## src/rtl/seg_scan.sv

```systemverilog
// Multiplexed seven-segment scanner that snapshots its inputs once per frame and scans digits left to right.
// Defining SEG_LZ_BLANK_EN turns on leading-zero blanking; without it every zero nibble shows as 0.
module seg_scan #(
   parameter int DIGITS   = 4,
   parameter int SCAN_DIV = 100000
) (
   input  logic                  clk,
   input  logic                  rst,
   input  logic                  en,
   input  logic [4*DIGITS-1:0]   data,
   input  logic                  neg,
   input  logic [DIGITS-1:0]     dp_mask,
   input  logic [DIGITS-1:0]     blank_mask,
   output logic [7:0]            segs,
   output logic [DIGITS-1:0]     AN,
   output logic                  frame_start
);

   localparam int DIV_W = $clog2(SCAN_DIV);
   localparam int POS_W = $clog2(DIGITS);

   logic [DIV_W-1:0]    r_divCnt;
   logic [POS_W-1:0]    r_pos;
   logic [4*DIGITS-1:0] r_fData;
   logic                r_fNeg;
   logic [DIGITS-1:0]   r_fDp;
   logic [DIGITS-1:0]   r_fBlank;
   logic [7:0]          r_segs;
   logic [DIGITS-1:0]   r_an;
   logic                r_frameStart;

   logic                w_tick;
   logic                w_isTop;
   logic [3:0]          w_nib;
   logic                w_dp;
   logic                w_blank;
   logic                w_lzBlank;
   logic [6:0]          w_glyph;
   logic [DIGITS-1:0]   w_an;
   logic [7:0]          w_segNext;

   function automatic logic [6:0] hexGlyph(input logic [3:0] n);
      case (n)
         4'h0: hexGlyph = 7'b0000001;
         4'h1: hexGlyph = 7'b1001111;
         4'h2: hexGlyph = 7'b0010010;
         4'h3: hexGlyph = 7'b0000110;
         4'h4: hexGlyph = 7'b1001100;
         4'h5: hexGlyph = 7'b0100100;
         4'h6: hexGlyph = 7'b0100000;
         4'h7: hexGlyph = 7'b0001111;
         4'h8: hexGlyph = 7'b0000000;
         4'h9: hexGlyph = 7'b0000100;
         4'hA: hexGlyph = 7'b0001000;
         4'hB: hexGlyph = 7'b1100000;
         4'hC: hexGlyph = 7'b0110001;
         4'hD: hexGlyph = 7'b1000010;
         4'hE: hexGlyph = 7'b0110000;
         default: hexGlyph = 7'b0111000;
      endcase
   endfunction

   assign w_tick  = (r_divCnt == DIV_W'(SCAN_DIV - 1));
   assign w_isTop = (r_pos == POS_W'(DIGITS - 1));

   // Everything the display shows comes from the frame snapshot, never the live inputs.
   always_comb begin
      w_nib   = '0;
      w_dp    = 1'b0;
      w_blank = 1'b0;
      w_an    = '1;
      for (int p = 0; p < DIGITS; p++) begin
         if (r_pos == POS_W'(p)) begin
            w_nib    = r_fData[4*p +: 4];
            w_dp     = r_fDp[p];
            w_blank  = r_fBlank[p];
            w_an[p]  = 1'b0;
         end
      end
      w_glyph = (w_isTop && r_fNeg) ? 7'b1111110 : hexGlyph(w_nib);
   end

`ifdef SEG_LZ_BLANK_EN
   logic w_allZero;

   // A minus sign on the top digit counts as "zero" so the digits below it still blank.
   always_comb begin
      w_allZero = 1'b1;
      w_lzBlank = 1'b0;
      for (int p = DIGITS - 1; p >= 1; p--) begin
         w_allZero = w_allZero &&
                     ((r_fData[4*p +: 4] == 4'h0) || ((p == DIGITS - 1) && r_fNeg));
         if ((r_pos == POS_W'(p)) && w_allZero && !r_fDp[p] &&
             !((p == DIGITS - 1) && r_fNeg)) begin
            w_lzBlank = 1'b1;
         end
      end
   end
`else
   assign w_lzBlank = 1'b0;
`endif

   assign w_segNext = (w_blank || w_lzBlank) ? 8'hFF : {w_glyph, ~w_dp};

   // Dwell divider, position pointer, frame snapshot and registered display outputs.
   always_ff @(posedge clk or posedge rst) begin
      if (rst) begin
         r_divCnt     <= '0;
         r_pos        <= POS_W'(DIGITS - 1);
         r_fData      <= '0;
         r_fNeg       <= 1'b0;
         r_fDp        <= '0;
         r_fBlank     <= '0;
         r_frameStart <= 1'b0;
         r_an         <= '1;
         r_segs       <= 8'hFF;
      end else begin
         r_divCnt     <= w_tick ? '0 : r_divCnt + DIV_W'(1);
         r_frameStart <= w_tick && (r_pos == '0);
         if (w_tick) begin
            if (r_pos == '0) begin
               r_pos    <= POS_W'(DIGITS - 1);
               r_fData  <= data;
               r_fNeg   <= neg;
               r_fDp    <= dp_mask;
               r_fBlank <= blank_mask;
            end else begin
               r_pos <= r_pos - POS_W'(1);
            end
         end
         r_an   <= en ? w_an : '1;
         r_segs <= en ? w_segNext : 8'hFF;
      end
   end

   assign segs        = r_segs;
   assign AN          = r_an;
   assign frame_start = r_frameStart;

endmodule

```

## config.mk

```make
export PLATFORM = asap7
export DESIGN_NAME = seg_scan
export DESIGN_NICKNAME = d
export VERILOG_FILES = /design/src/rtl/seg_scan.sv
export SDC_FILE = /design/constraint.sdc
export NUM_CORES = 1
export LEC_CHECK = 0
export BUFFER_PORTS_ARGS = -buffer_cell BUFx2_ASAP7_75t_R
export CORE_UTILIZATION = 28
export CORNER = BC
export CTS_BUF_LIST = BUFx4_ASAP7_75t_R BUFx8_ASAP7_75t_R
export DETAILED_ROUTE_END_ITERATION = 16
export PLACE_DENSITY_LB_ADDON = 0.25
export SLEW_MARGIN = 20
export SYNTH_ARGS = -nofsm -noshare
export SYNTH_HDL_FRONTEND = slang
export SYNTH_SLANG_ARGS = --single-unit
```

## constraint.sdc

```tcl
# times in ps, capacitances in fF
create_clock -name clk -period 570 [get_ports clk]
set_input_delay 85.5 -clock clk [delete_from_list [all_inputs] [get_ports clk]]
set_output_delay 85.5 -clock clk [all_outputs]
set_load 1 [all_outputs]
```

==> impl_metrics.tcl, run 1 <==
set metrics [dict create \
    worst_ep_arrival_time_ps 346 \
    timing.fmax_mhz 3276 \
    drt_iter0_drc 87 \
    cts_setup_buffers 0 \
    finalHoldViolCount 0 \
    m2_length_um 302 \
    period_minus_slack_ps 305.2 \
    path_class "reg -> reg" \
    drt_wl_total_um 755 \
    crit_path_start_kind "flop" \
    dr.pass1.iters 4 \
    setup-tns-final_ps 0 \
    htree_levels 3 \
    fin_crit_sh 0.5355 \
    cp_slowest_cell "DFFASRHQNx1" \
    power_uw 222.5 \
    nNetsFinal 395 \
    grt_use_total 0.04635 \
    path_cells "INVx1 > AOI211x1 > OA211x2 > AND2x2 > OR4x1" \
    tightest_slew_ps 205.6 \
    gr-total-overflow 0 \
    cts_buffers 9 \
    ctsLongestPathBuffers 2 \
    layout-drive-gt1-share 0.3656 \
    slew_headroom 0.3574 \
    syn_area_sq_um 43.71 \
    design.die.area_sq_um 210.1 \
    cts_tree "done" \
    io_pins 41 \
    route.m3.wl_um 360 \
    via_per_inst 5.870 \
    antenna_cells 0 \
    finClkSkew_ps 3.490 \
    die_y_um 14.49 \
    irDropWorstVdd_mv 0.9672 \
    worst-path-max-fanout 21 \
    dr_wl_m4_um 47 \
    place_area_sq_um 50.65 \
    vias 2712 \
    clk_latency_ps 47 \
    finalSetupViolCount 0 \
    grt_pass1_wl_um 1226 \
    post-route-util 0.3462 \
    ys_seq_elements 57 \
    dpl.hpwl_um 550.4 \
    reg2regPathDepth 5 \
    drt_drc_violations_left 0 \
    area_growth_pct 19.51 \
    crit_path_max_incr_delay_ps 85 \
    syn_inst 271 \
    cts_hold_buf 0 \
    final_area_sq_um 52.24 \
    slew_viol_final 0 \
    clock-sinks 57 \
    ys_warn_count 1 \
    num_rows 45 \
    endpoint_kind "flop" \
    cts_root_buf "BUFx4" \
    ant_nets 0 \
    ys_types 30 \
    leakage_uw 0.02461 \
    cts-resized-gates 0 \
    synth_area_per_cell_sq_um 0.1613 \
    required_ps 610 \
    powerDensity_nw_per_um2 4259 \
    clk_pin_slew_worst_paths_ps 15 \
    die_w_um 14.49 \
    port_buffers 40 \
    placeableCoreArea_sq_um 150.9 \
    max-cap-violations 0 \
    whs_path_depth 0 \
    place_congestion 0.5134 \
    hp-class "reg -> reg" \
    yosysSeqAreaShare 0.4943 \
    rsz0062_at_grt "no" \
    grt_max_degree 58 \
    start_util 0.2897 \
    grt_pass1_vias 2586 \
    outcome "finished, final reports clean" \
    wl_per_cell_um 1.634 \
]
-- synth_stat cells (all sizes together) --
cell       number  area share
DFFASRHQN      57        0.49
NAND2          39       0.078
OA21           25       0.058
INV            23       0.023
AND2           19       0.038
BUF            11       0.024
OR3            11       0.022
AO211          10       0.053
OA211           7       0.019
AND3            6       0.012
AND4            6       0.014
AOI211          6       0.024
OR2             6       0.012
XOR2            6       0.022
AO21            5       0.010
AO221           5       0.017
OAI21           5       0.013
OR4             5       0.012
OR5             5       0.013
XNOR2           5       0.019
NOR2            4      0.0080
AOI21           1      0.0027
AOI22           1      0.0033
MAJ             1      0.0030
NOR3            1      0.0037
TIEHI           1      0.0010
-- per-stage QoR --
stage | hold WS (ps) | setup WS (ps) | instances
after detailed placement | 43.32 | 267.3 | 446
after global routing | 42.74 | 250.2 | 462
after global placement | 42.23 | 273.1 | 446
after CTS | 40.75 | 264.3 | 462
final | 40.78 | 264.8 | 462
after floorplan | 40.07 | 318.4 | 327
-- routing by layer --
| layer | global-route usage | up-vias | part of all wire |
|---|---|---|---|
| M3 | 0.08738 | 110 | 0.48 |
| M5 | 0.02338 | 0 | 0.060 |
| M7 | 0 | - | 0 |
| M4 | 0.02169 | 34 | 0.062 |
| M6 | 0 | 0 | 0 |
| M1 | - | 1070 | - |
| M2 | 0.09607 | 1498 | 0.40 |
-- critical path: cells and delay by family, from the launching register on --
family	cells	cell delay, ps
buf+inv	1	76
simple gates	2	41
flops	1	85
compound gates	2	91
-- layout make-up --
| cell class | count | area (sq um) |
|---|---|---|
| clock buffer | 13 | 1.400 |
| timing repair buffer | 40 | 2.916 |
| tie | 57 | 2.493 |
| clock inverter | 3 | 0.1895 |
| sequential | 57 | 21.61 |
| inverter | 23 | 1.021 |
| multi-input combinational | 179 | 19.99 |
| fill | 732 | 98.66 |
| tap | 90 | 2.624 |
-- logic make-up after synthesis --
kind of cell / synth area share
xor gates and xnor gates: 0.04069
adders and majority gates: 0.003002
and+or+nand+nor: 0.2131
AOI/OAI and AO/OA: 0.2005
other: 0.001001
DFF: 0.4943
buffers and inverters: 0.04736
-- layout by cell type, fill, tap and decap left out, types with 6 or more instances in the layout --
cell type,instances
OA211x2,7
BUFx4,12
XOR2x2,6
DFFASRHQNx1,57
OR3x1,10
AOI211x1,6
AND2x2,19
BUFx2,40
NAND2x1,39
AO211x2,10
TIEHIx1,57
OA21x2,25
OR2x2,6
AND3x1,6
AND4x1,6
INVx1,22
-- sequential cells by signal (all words and copies together), names as in the netlist --
name         flops
r_divCnt        17
r_fData         16
segs             8
AN               4
r_fBlank         4
r_fDp            4
r_pos            2
frame_start      1
r_fNeg           1
-- report_power, final --
part	leakage, uW	internal [uW]	switching (uW)
Clock	0.00118	59.5	54.5
Sequential	0.00606	93.5	0.259
Combinational	0.0174	5.27	9.42
Total	0.0246	158	64.2
-- final timing paths --
| path | start | to | slack, ps |
|---|---|---|---|
| max in group asynchronous | rst | segs[7]$_DFF_PP1_ | 402 |
| max reg2reg | r_pos[0]$_DFFE_PP1P_ | segs[7]$_DFF_PP1_ | 265 |
| min in group asynchronous | rst | r_divCnt[0]$_DFF_PP0_ | 84 |
| max | r_pos[0]$_DFFE_PP1P_ | segs[7]$_DFF_PP1_ | 265 |
| min | r_divCnt[0]$_DFF_PP0_ | r_divCnt[0]$_DFF_PP0_ | 41 |
| min reg2reg | r_divCnt[0]$_DFF_PP0_ | r_divCnt[0]$_DFF_PP0_ | 41 |
Power figures use the tool's default switching activity.
==> run 2: changes to the inputs <==
clock period = 260 ps   (was 570 ps; I/O delays follow)
==> run 2 against run 1 <==
  * Design area rose by 2.2%
  * Worst hold slack got worse by 35 ps
  * Sequential power rose by 120%
  * Cell count rose by 1.9%
  * Utilization rose by 0.76 points
  * Sequential share of layout area fell by 0.89 points
  * Clock power rose by 140%
  * Critical path type unchanged
  * Critical endpoint is now segs[4]$_DFF_PP1_
  * Largest power group unchanged
==> impl_metrics.tcl, run 2 (synthesis results as in run 1) <==
set metrics [dict create \
    worst-path-max-fanout 16 \
    slew_viol_final 0 \
    layout-drive-gt1-share 0.3806 \
    ant_nets 0 \
    leakage_uw 0.02645 \
    final_area_sq_um 53.39 \
    power_uw 515.1 \
    path_class "reg -> reg" \
    grt_pass1_vias 2730 \
    largest_reg_flops 17 \
    clock-sinks 57 \
    start_util 0.2897 \
    cts-resized-gates 0 \
    worst-path-buf-inv 1 \
    via_per_inst 5.911 \
    layout_common_cells "57 x DFFASRHQNx1, 57 x TIEHIx1, 40 x BUFx2, 39 x NAND2x1, 25 x OA21x2" \
    port_buffers 40 \
    use_m2 0.1054 \
    gr-total-overflow 0 \
    gr-usage-m4 0.02094 \
    finalSetupViolCount 0 \
    vias 2784 \
    antenna_cells 0 \
    period_minus_slack_ps 240.4 \
    grt_max_degree 43 \
    grt_use_total 0.04956 \
    path_depth 5 \
    top_register "r_divCnt" \
    cts_buffers 9 \
    htree_levels 3 \
    nNetsFinal 404 \
    endpoint_kind "flop" \
    drt_iter0_drc 39 \
    crit_path_max_incr_delay_ps 52 \
    die_w_um 14.49 \
    die_y_um 14.49 \
    io_pins 41 \
    powerDensity_nw_per_um2 9647 \
    drt_wl_total_um 790 \
    dpl.hpwl_um 591.7 \
    fin_crit_sh 0.9247 \
    max-cap-violations 0 \
    placeableCoreArea_sq_um 150.9 \
    timing.fmax_mhz 4159 \
    tightest_slew_ps 107.1 \
    place_area_sq_um 51.61 \
    cp_slowest_cell "AOI211x1" \
    critPathTopFamily "compound AO/OA/AOI/OAI gates" \
    setup-tns-final_ps 0 \
    cts_setup_buffers 0 \
    num_rows 45 \
    finClkSkew_ps 3.732 \
    crit_path_start_kind "flop" \
    ctsLongestPathBuffers 2 \
    cts_hold_buf 0 \
    path_cells "INVx1 > AOI211x1 > AOI211x1 > AO21x1 > AO211x2" \
    slew_headroom 0.6655 \
    wl_per_cell_um 1.677 \
    worst_ep_arrival_time_ps 271 \
    critPathMostFrequentCell "AOI211x1" \
    globalRoutem3Util 0.09317 \
    irDropWorstVdd_mv 2.683 \
    reg2regPathDepth 5 \
    clk_pin_slew_worst_paths_ps 15 \
    rsz0062_at_grt "no" \
    required_ps 291 \
    place_congestion 0.5025 \
    top_usage_layer "M2" \
    grt_pass1_wl_um 1304 \
    cts_tree "done" \
    outcome "finished, final reports clean" \
    drt_drc_violations_left 0 \
    design.die.area_sq_um 210.1 \
    area_growth_pct 22.15 \
    post-route-util 0.3538 \
    dr.pass1.iters 3 \
    clk_latency_ps 46 \
    cts_root_buf "BUFx4" \
    hp-class "in -> async" \
    finalHoldViolCount 0 \
]
run 2: final cells by class:
type | count | area (sq um)
Clock buffer | 14 | 1.648
Clock inverter | 2 | 0.1312
Fill cell | 740 | 97.51
Inverter | 23 | 1.021
Multi-Input combinational cell | 179 | 19.99
Sequential cell | 57 | 21.61
Tap cell | 90 | 2.624
Tie cell | 57 | 2.493
Timing Repair Buffer | 49 | 3.878
run 2: worst paths after layout:
check | startpoint | end | slack, ps
min in group clk | data[7] | r_fData[7]$_DFFE_PP0P_ | 7
worst max register to register | r_pos[0]$_DFFE_PP1P_ | segs[4]$_DFF_PP1_ | 20
worst min-delay path | rst | r_fData[1]$_DFFE_PP0P_ | 6
worst max-delay path | r_pos[0]$_DFFE_PP1P_ | segs[4]$_DFF_PP1_ | 20
max in group asynchronous | rst | r_pos[1]$_DFFE_PP1P_ | 179
worst min register to register | r_divCnt[0]$_DFF_PP0_ | r_divCnt[0]$_DFF_PP0_ | 46
run 2: worst reg2reg max path, stage by stage (launching register included):
cell	delay, ps
DFFASRHQNx1	43
INVx1	49
AOI211x1	57
AOI211x1	35
AO21x1	21
AO211x2	20
run 2: metal layers:
| metal | wire length (um) | vias up | share of wire |
|---|---|---|---|
| M4 | 49 | 36 | 0.062 |
| M6 | 0 | 0 | 0 |
| M1 | - | 1087 | - |
| M3 | 385 | 97 | 0.49 |
| M7 | 0 | - | 0 |
| M5 | 43 | 0 | 0.054 |
| M2 | 311 | 1564 | 0.39 |
run 2: power by group:
| part | switching [uW] | internal, uW | total, uW |
|---|---|---|---|
| logic | 21.1 | 12.3 | 33.5 |
| registers | 0.586 | 205 | 205 |
| clock network | 122 | 155 | 276 |
| total | 143 | 372 | 515 |
run 2: stage by stage:
step	setup slack [ps]	hold WS (ps)	std cells
2_1_floorplan	31.38	40.07	327
3_3_place_gp	24.81	46.39	455
3_5_place_dp	22.56	46.40	455
4_1_cts	20.65	4.120	471
5_1_grt	11.93	2.780	471
6_report	19.57	5.952	471
==> run 3: changes to the inputs <==
CELL_PAD_IN_SITES_DETAIL_PLACEMENT = 0   (was unset)
CELL_PAD_IN_SITES_GLOBAL_PLACEMENT = 1   (was unset)
==> run 3 against run 2 <==
  * Register-to-register slack hardly changed
  * Critical path depth is 1 higher
  * Combinational power hardly changed
  * Flip-flop and latch count stayed put
  * Global-route usage hardly changed
  * Sequential share of layout area is 0.39 points higher
  * Non-clock buffer count is 1 lower
  * Critical path type unchanged
  * Routed wire length stayed put
  * Fmax is 0.22% lower
  * Critical endpoint is now r_divCnt[16]$_DFF_PP0_
  * Highest routed layer unchanged
  * Sequential power hardly changed
==> impl_metrics.tcl, run 3 (synthesis results as in run 1) <==
set metrics [dict create \
    endpoint_kind "flop" \
    regToRegSetupSlack_ps 19 \
    cp_slowest_cell "DFFASRHQNx1" \
    cts-resized-gates 0 \
    p_int_uw 314.1 \
    r2r_end "r_divCnt[16]$_DFF_PP0_" \
    port_buffers 40 \
    place_congestion 0.4979 \
    final-seq-area_sq_um 21.61 \
    slew_headroom 0.6534 \
    layout_common_cells "57 x DFFASRHQNx1, 57 x TIEHIx1, 40 x BUFx2, 39 x NAND2x1, 25 x OA21x2" \
    die_y_um 14.49 \
    drt_wl_total_um 790 \
    clock_power_share 0.498 \
    multi_input_area_sq_um 19.99 \
    num_rows 45 \
    tightest_slew_ps 110.9 \
    max-cap-violations 0 \
    worst-path-max-fanout 7 \
    hp-start "data[10]" \
    grt_pass1_vias 2699 \
    powerDensity_nw_per_um2 8998 \
    io_pins 41 \
    largest_reg_flops 17 \
    whs_path_depth 2 \
    layout-drive-gt1-share 0.3789 \
    irDropWorstVdd_mv 2.065 \
    fin_crit_sh 0.9267 \
    cts_setup_buffers 0 \
    path_class "reg -> reg" \
    outcome "finished, final reports clean" \
    r2r-start "r_divCnt[1]$_DFF_PP0_" \
    crit_path_start_kind "flop" \
    grt_pass1_wl_um 1283 \
    required_ps 292 \
    min_to "r_fData[10]$_DFFE_PP0P_" \
    setup-tns-final_ps 0 \
    ant_nets 0 \
    die_w_um 14.49 \
    cts_buffers 9 \
    cts_root_buf "BUFx4" \
    fin_cells 470 \
    finClkSkew_ps 2.755 \
    nNetsFinal 403 \
    hp-class "in -> reg" \
    nFillCells 756 \
    drt_iter0_drc 64 \
    area_growth_pct 20.98 \
    power_switching_uw 161.7 \
    worst_ep_arrival_time_ps 273 \
    start_util 0.2897 \
    seq_power_share 0.431 \
    vias 2809 \
    cts_hold_buf 0 \
    drt_drc_violations_left 0 \
    clk_latency_ps 46 \
    gr-total-overflow 0 \
    htree_levels 3 \
    grt_use_total 0.04914 \
    finalHoldViolCount 0 \
    clock-sinks 57 \
    rsz0062_at_grt "no" \
    combPwrFrac 0.071 \
    finalSetupViolCount 0 \
    clk_pin_slew_worst_paths_ps 17 \
    dpl.cell_count 454 \
    dpl.hpwl_um 569.1 \
    critPathTopFamily "simple AND/OR/NAND/NOR gates" \
    leakage_uw 0.02568 \
    switching_share 0.3399 \
    reg2regPathDepth 6 \
    ctsLongestPathBuffers 2 \
    crit_path_max_incr_delay_ps 53 \
    slew_viol_final 0 \
    critPathMostFrequentCell "OR5x1" \
    timing.fmax_mhz 4150 \
    grt_max_degree 31 \
    top_register "r_divCnt" \
    path_cells "OR5x1 > BUFx3 > OR5x1 > OR5x1 > XNOR2x1 > NOR2x1" \
    worst-path-buf-inv 1 \
    period_minus_slack_ps 241.0 \
    placeableCoreArea_sq_um 150.9 \
    wl_per_cell_um 1.681 \
    via_per_inst 5.977 \
    antenna_cells 0 \
    dr.pass1.iters 2 \
    cts_tree "done" \
    design.die.area_sq_um 210.1 \
]
[run 3: power by group through the flow]
stage | Combinational (uW) | Clock (uW) | Sequential (uW)
3_5_place_dp | 34.1 | 0 | 211
2_1_floorplan | 18.3 | 0 | 211
4_1_cts | 34.1 | 244 | 205
5_1_grt | 36.4 | 257 | 205
3_3_place_gp | 34.0 | 0 | 211
6_report | 33.7 | 237 | 205
[run 3: how the worst max path moves through the flow]
stage | from | endpoint | slack [ps] | cells past startpoint
after floorplan | r_divCnt[0]$_DFF_PP0_ | r_fData[5]$_DFFE_PP0P_ | 31 | 6
after global placement | r_divCnt[1]$_DFF_PP0_ | r_divCnt[16]$_DFF_PP0_ | 25 | 6
after detailed placement | r_divCnt[1]$_DFF_PP0_ | r_divCnt[16]$_DFF_PP0_ | 23 | 6
after CTS | r_divCnt[1]$_DFF_PP0_ | r_divCnt[16]$_DFF_PP0_ | 20 | 6
after global routing | r_divCnt[1]$_DFF_PP0_ | r_divCnt[16]$_DFF_PP0_ | 14 | 6
final | r_divCnt[1]$_DFF_PP0_ | r_divCnt[16]$_DFF_PP0_ | 19 | 6
[run 3: area by class of cell]
class | instances | area share
Sequential cell | 57 | 0.4086
Multi-Input combinational cell | 179 | 0.3780
Timing Repair Buffer | 48 | 0.06948
Tap cell | 90 | 0.04963
Tie cell | 57 | 0.04715
Inverter | 23 | 0.01930
Clock buffer | 9 | 0.01737
Clock inverter | 7 | 0.01048
[run 3: per-layer routing]
layer  routed length, um  vias up  track usage
M7                     0        -            0
M6                     0        0            0
M5                    43        0      0.02731
M4                    50       39      0.02018
M3                   378      101      0.09071
M2                   317     1584       0.1046
M1                     -     1085            -
[run 3: metrics by stage]
step	hold slack, ps	area (sq um)	total power, uW	utilization	setup WS (ps)
5_1_grt	1.527	52.88	497.9	0.3504	13.96
2_1_floorplan	40.07	46.16	229.2	-	31.38
4_1_cts	3.776	52.88	482.8	0.3504	19.67
6_report	5.489	52.88	475.8	0.3504	19.05
3_5_place_dp	45.71	51.41	244.8	0.3407	23.06
3_3_place_gp	45.34	51.41	244.7	0.3407	25.49
[run 3: worst register-to-register path: stages, from the launching register on]
cell and delay (ps):
DFFASRHQNx1 53, OR5x1 36, BUFx3 19, OR5x1 50
OR5x1 43, XNOR2x1 19, NOR2x1 8
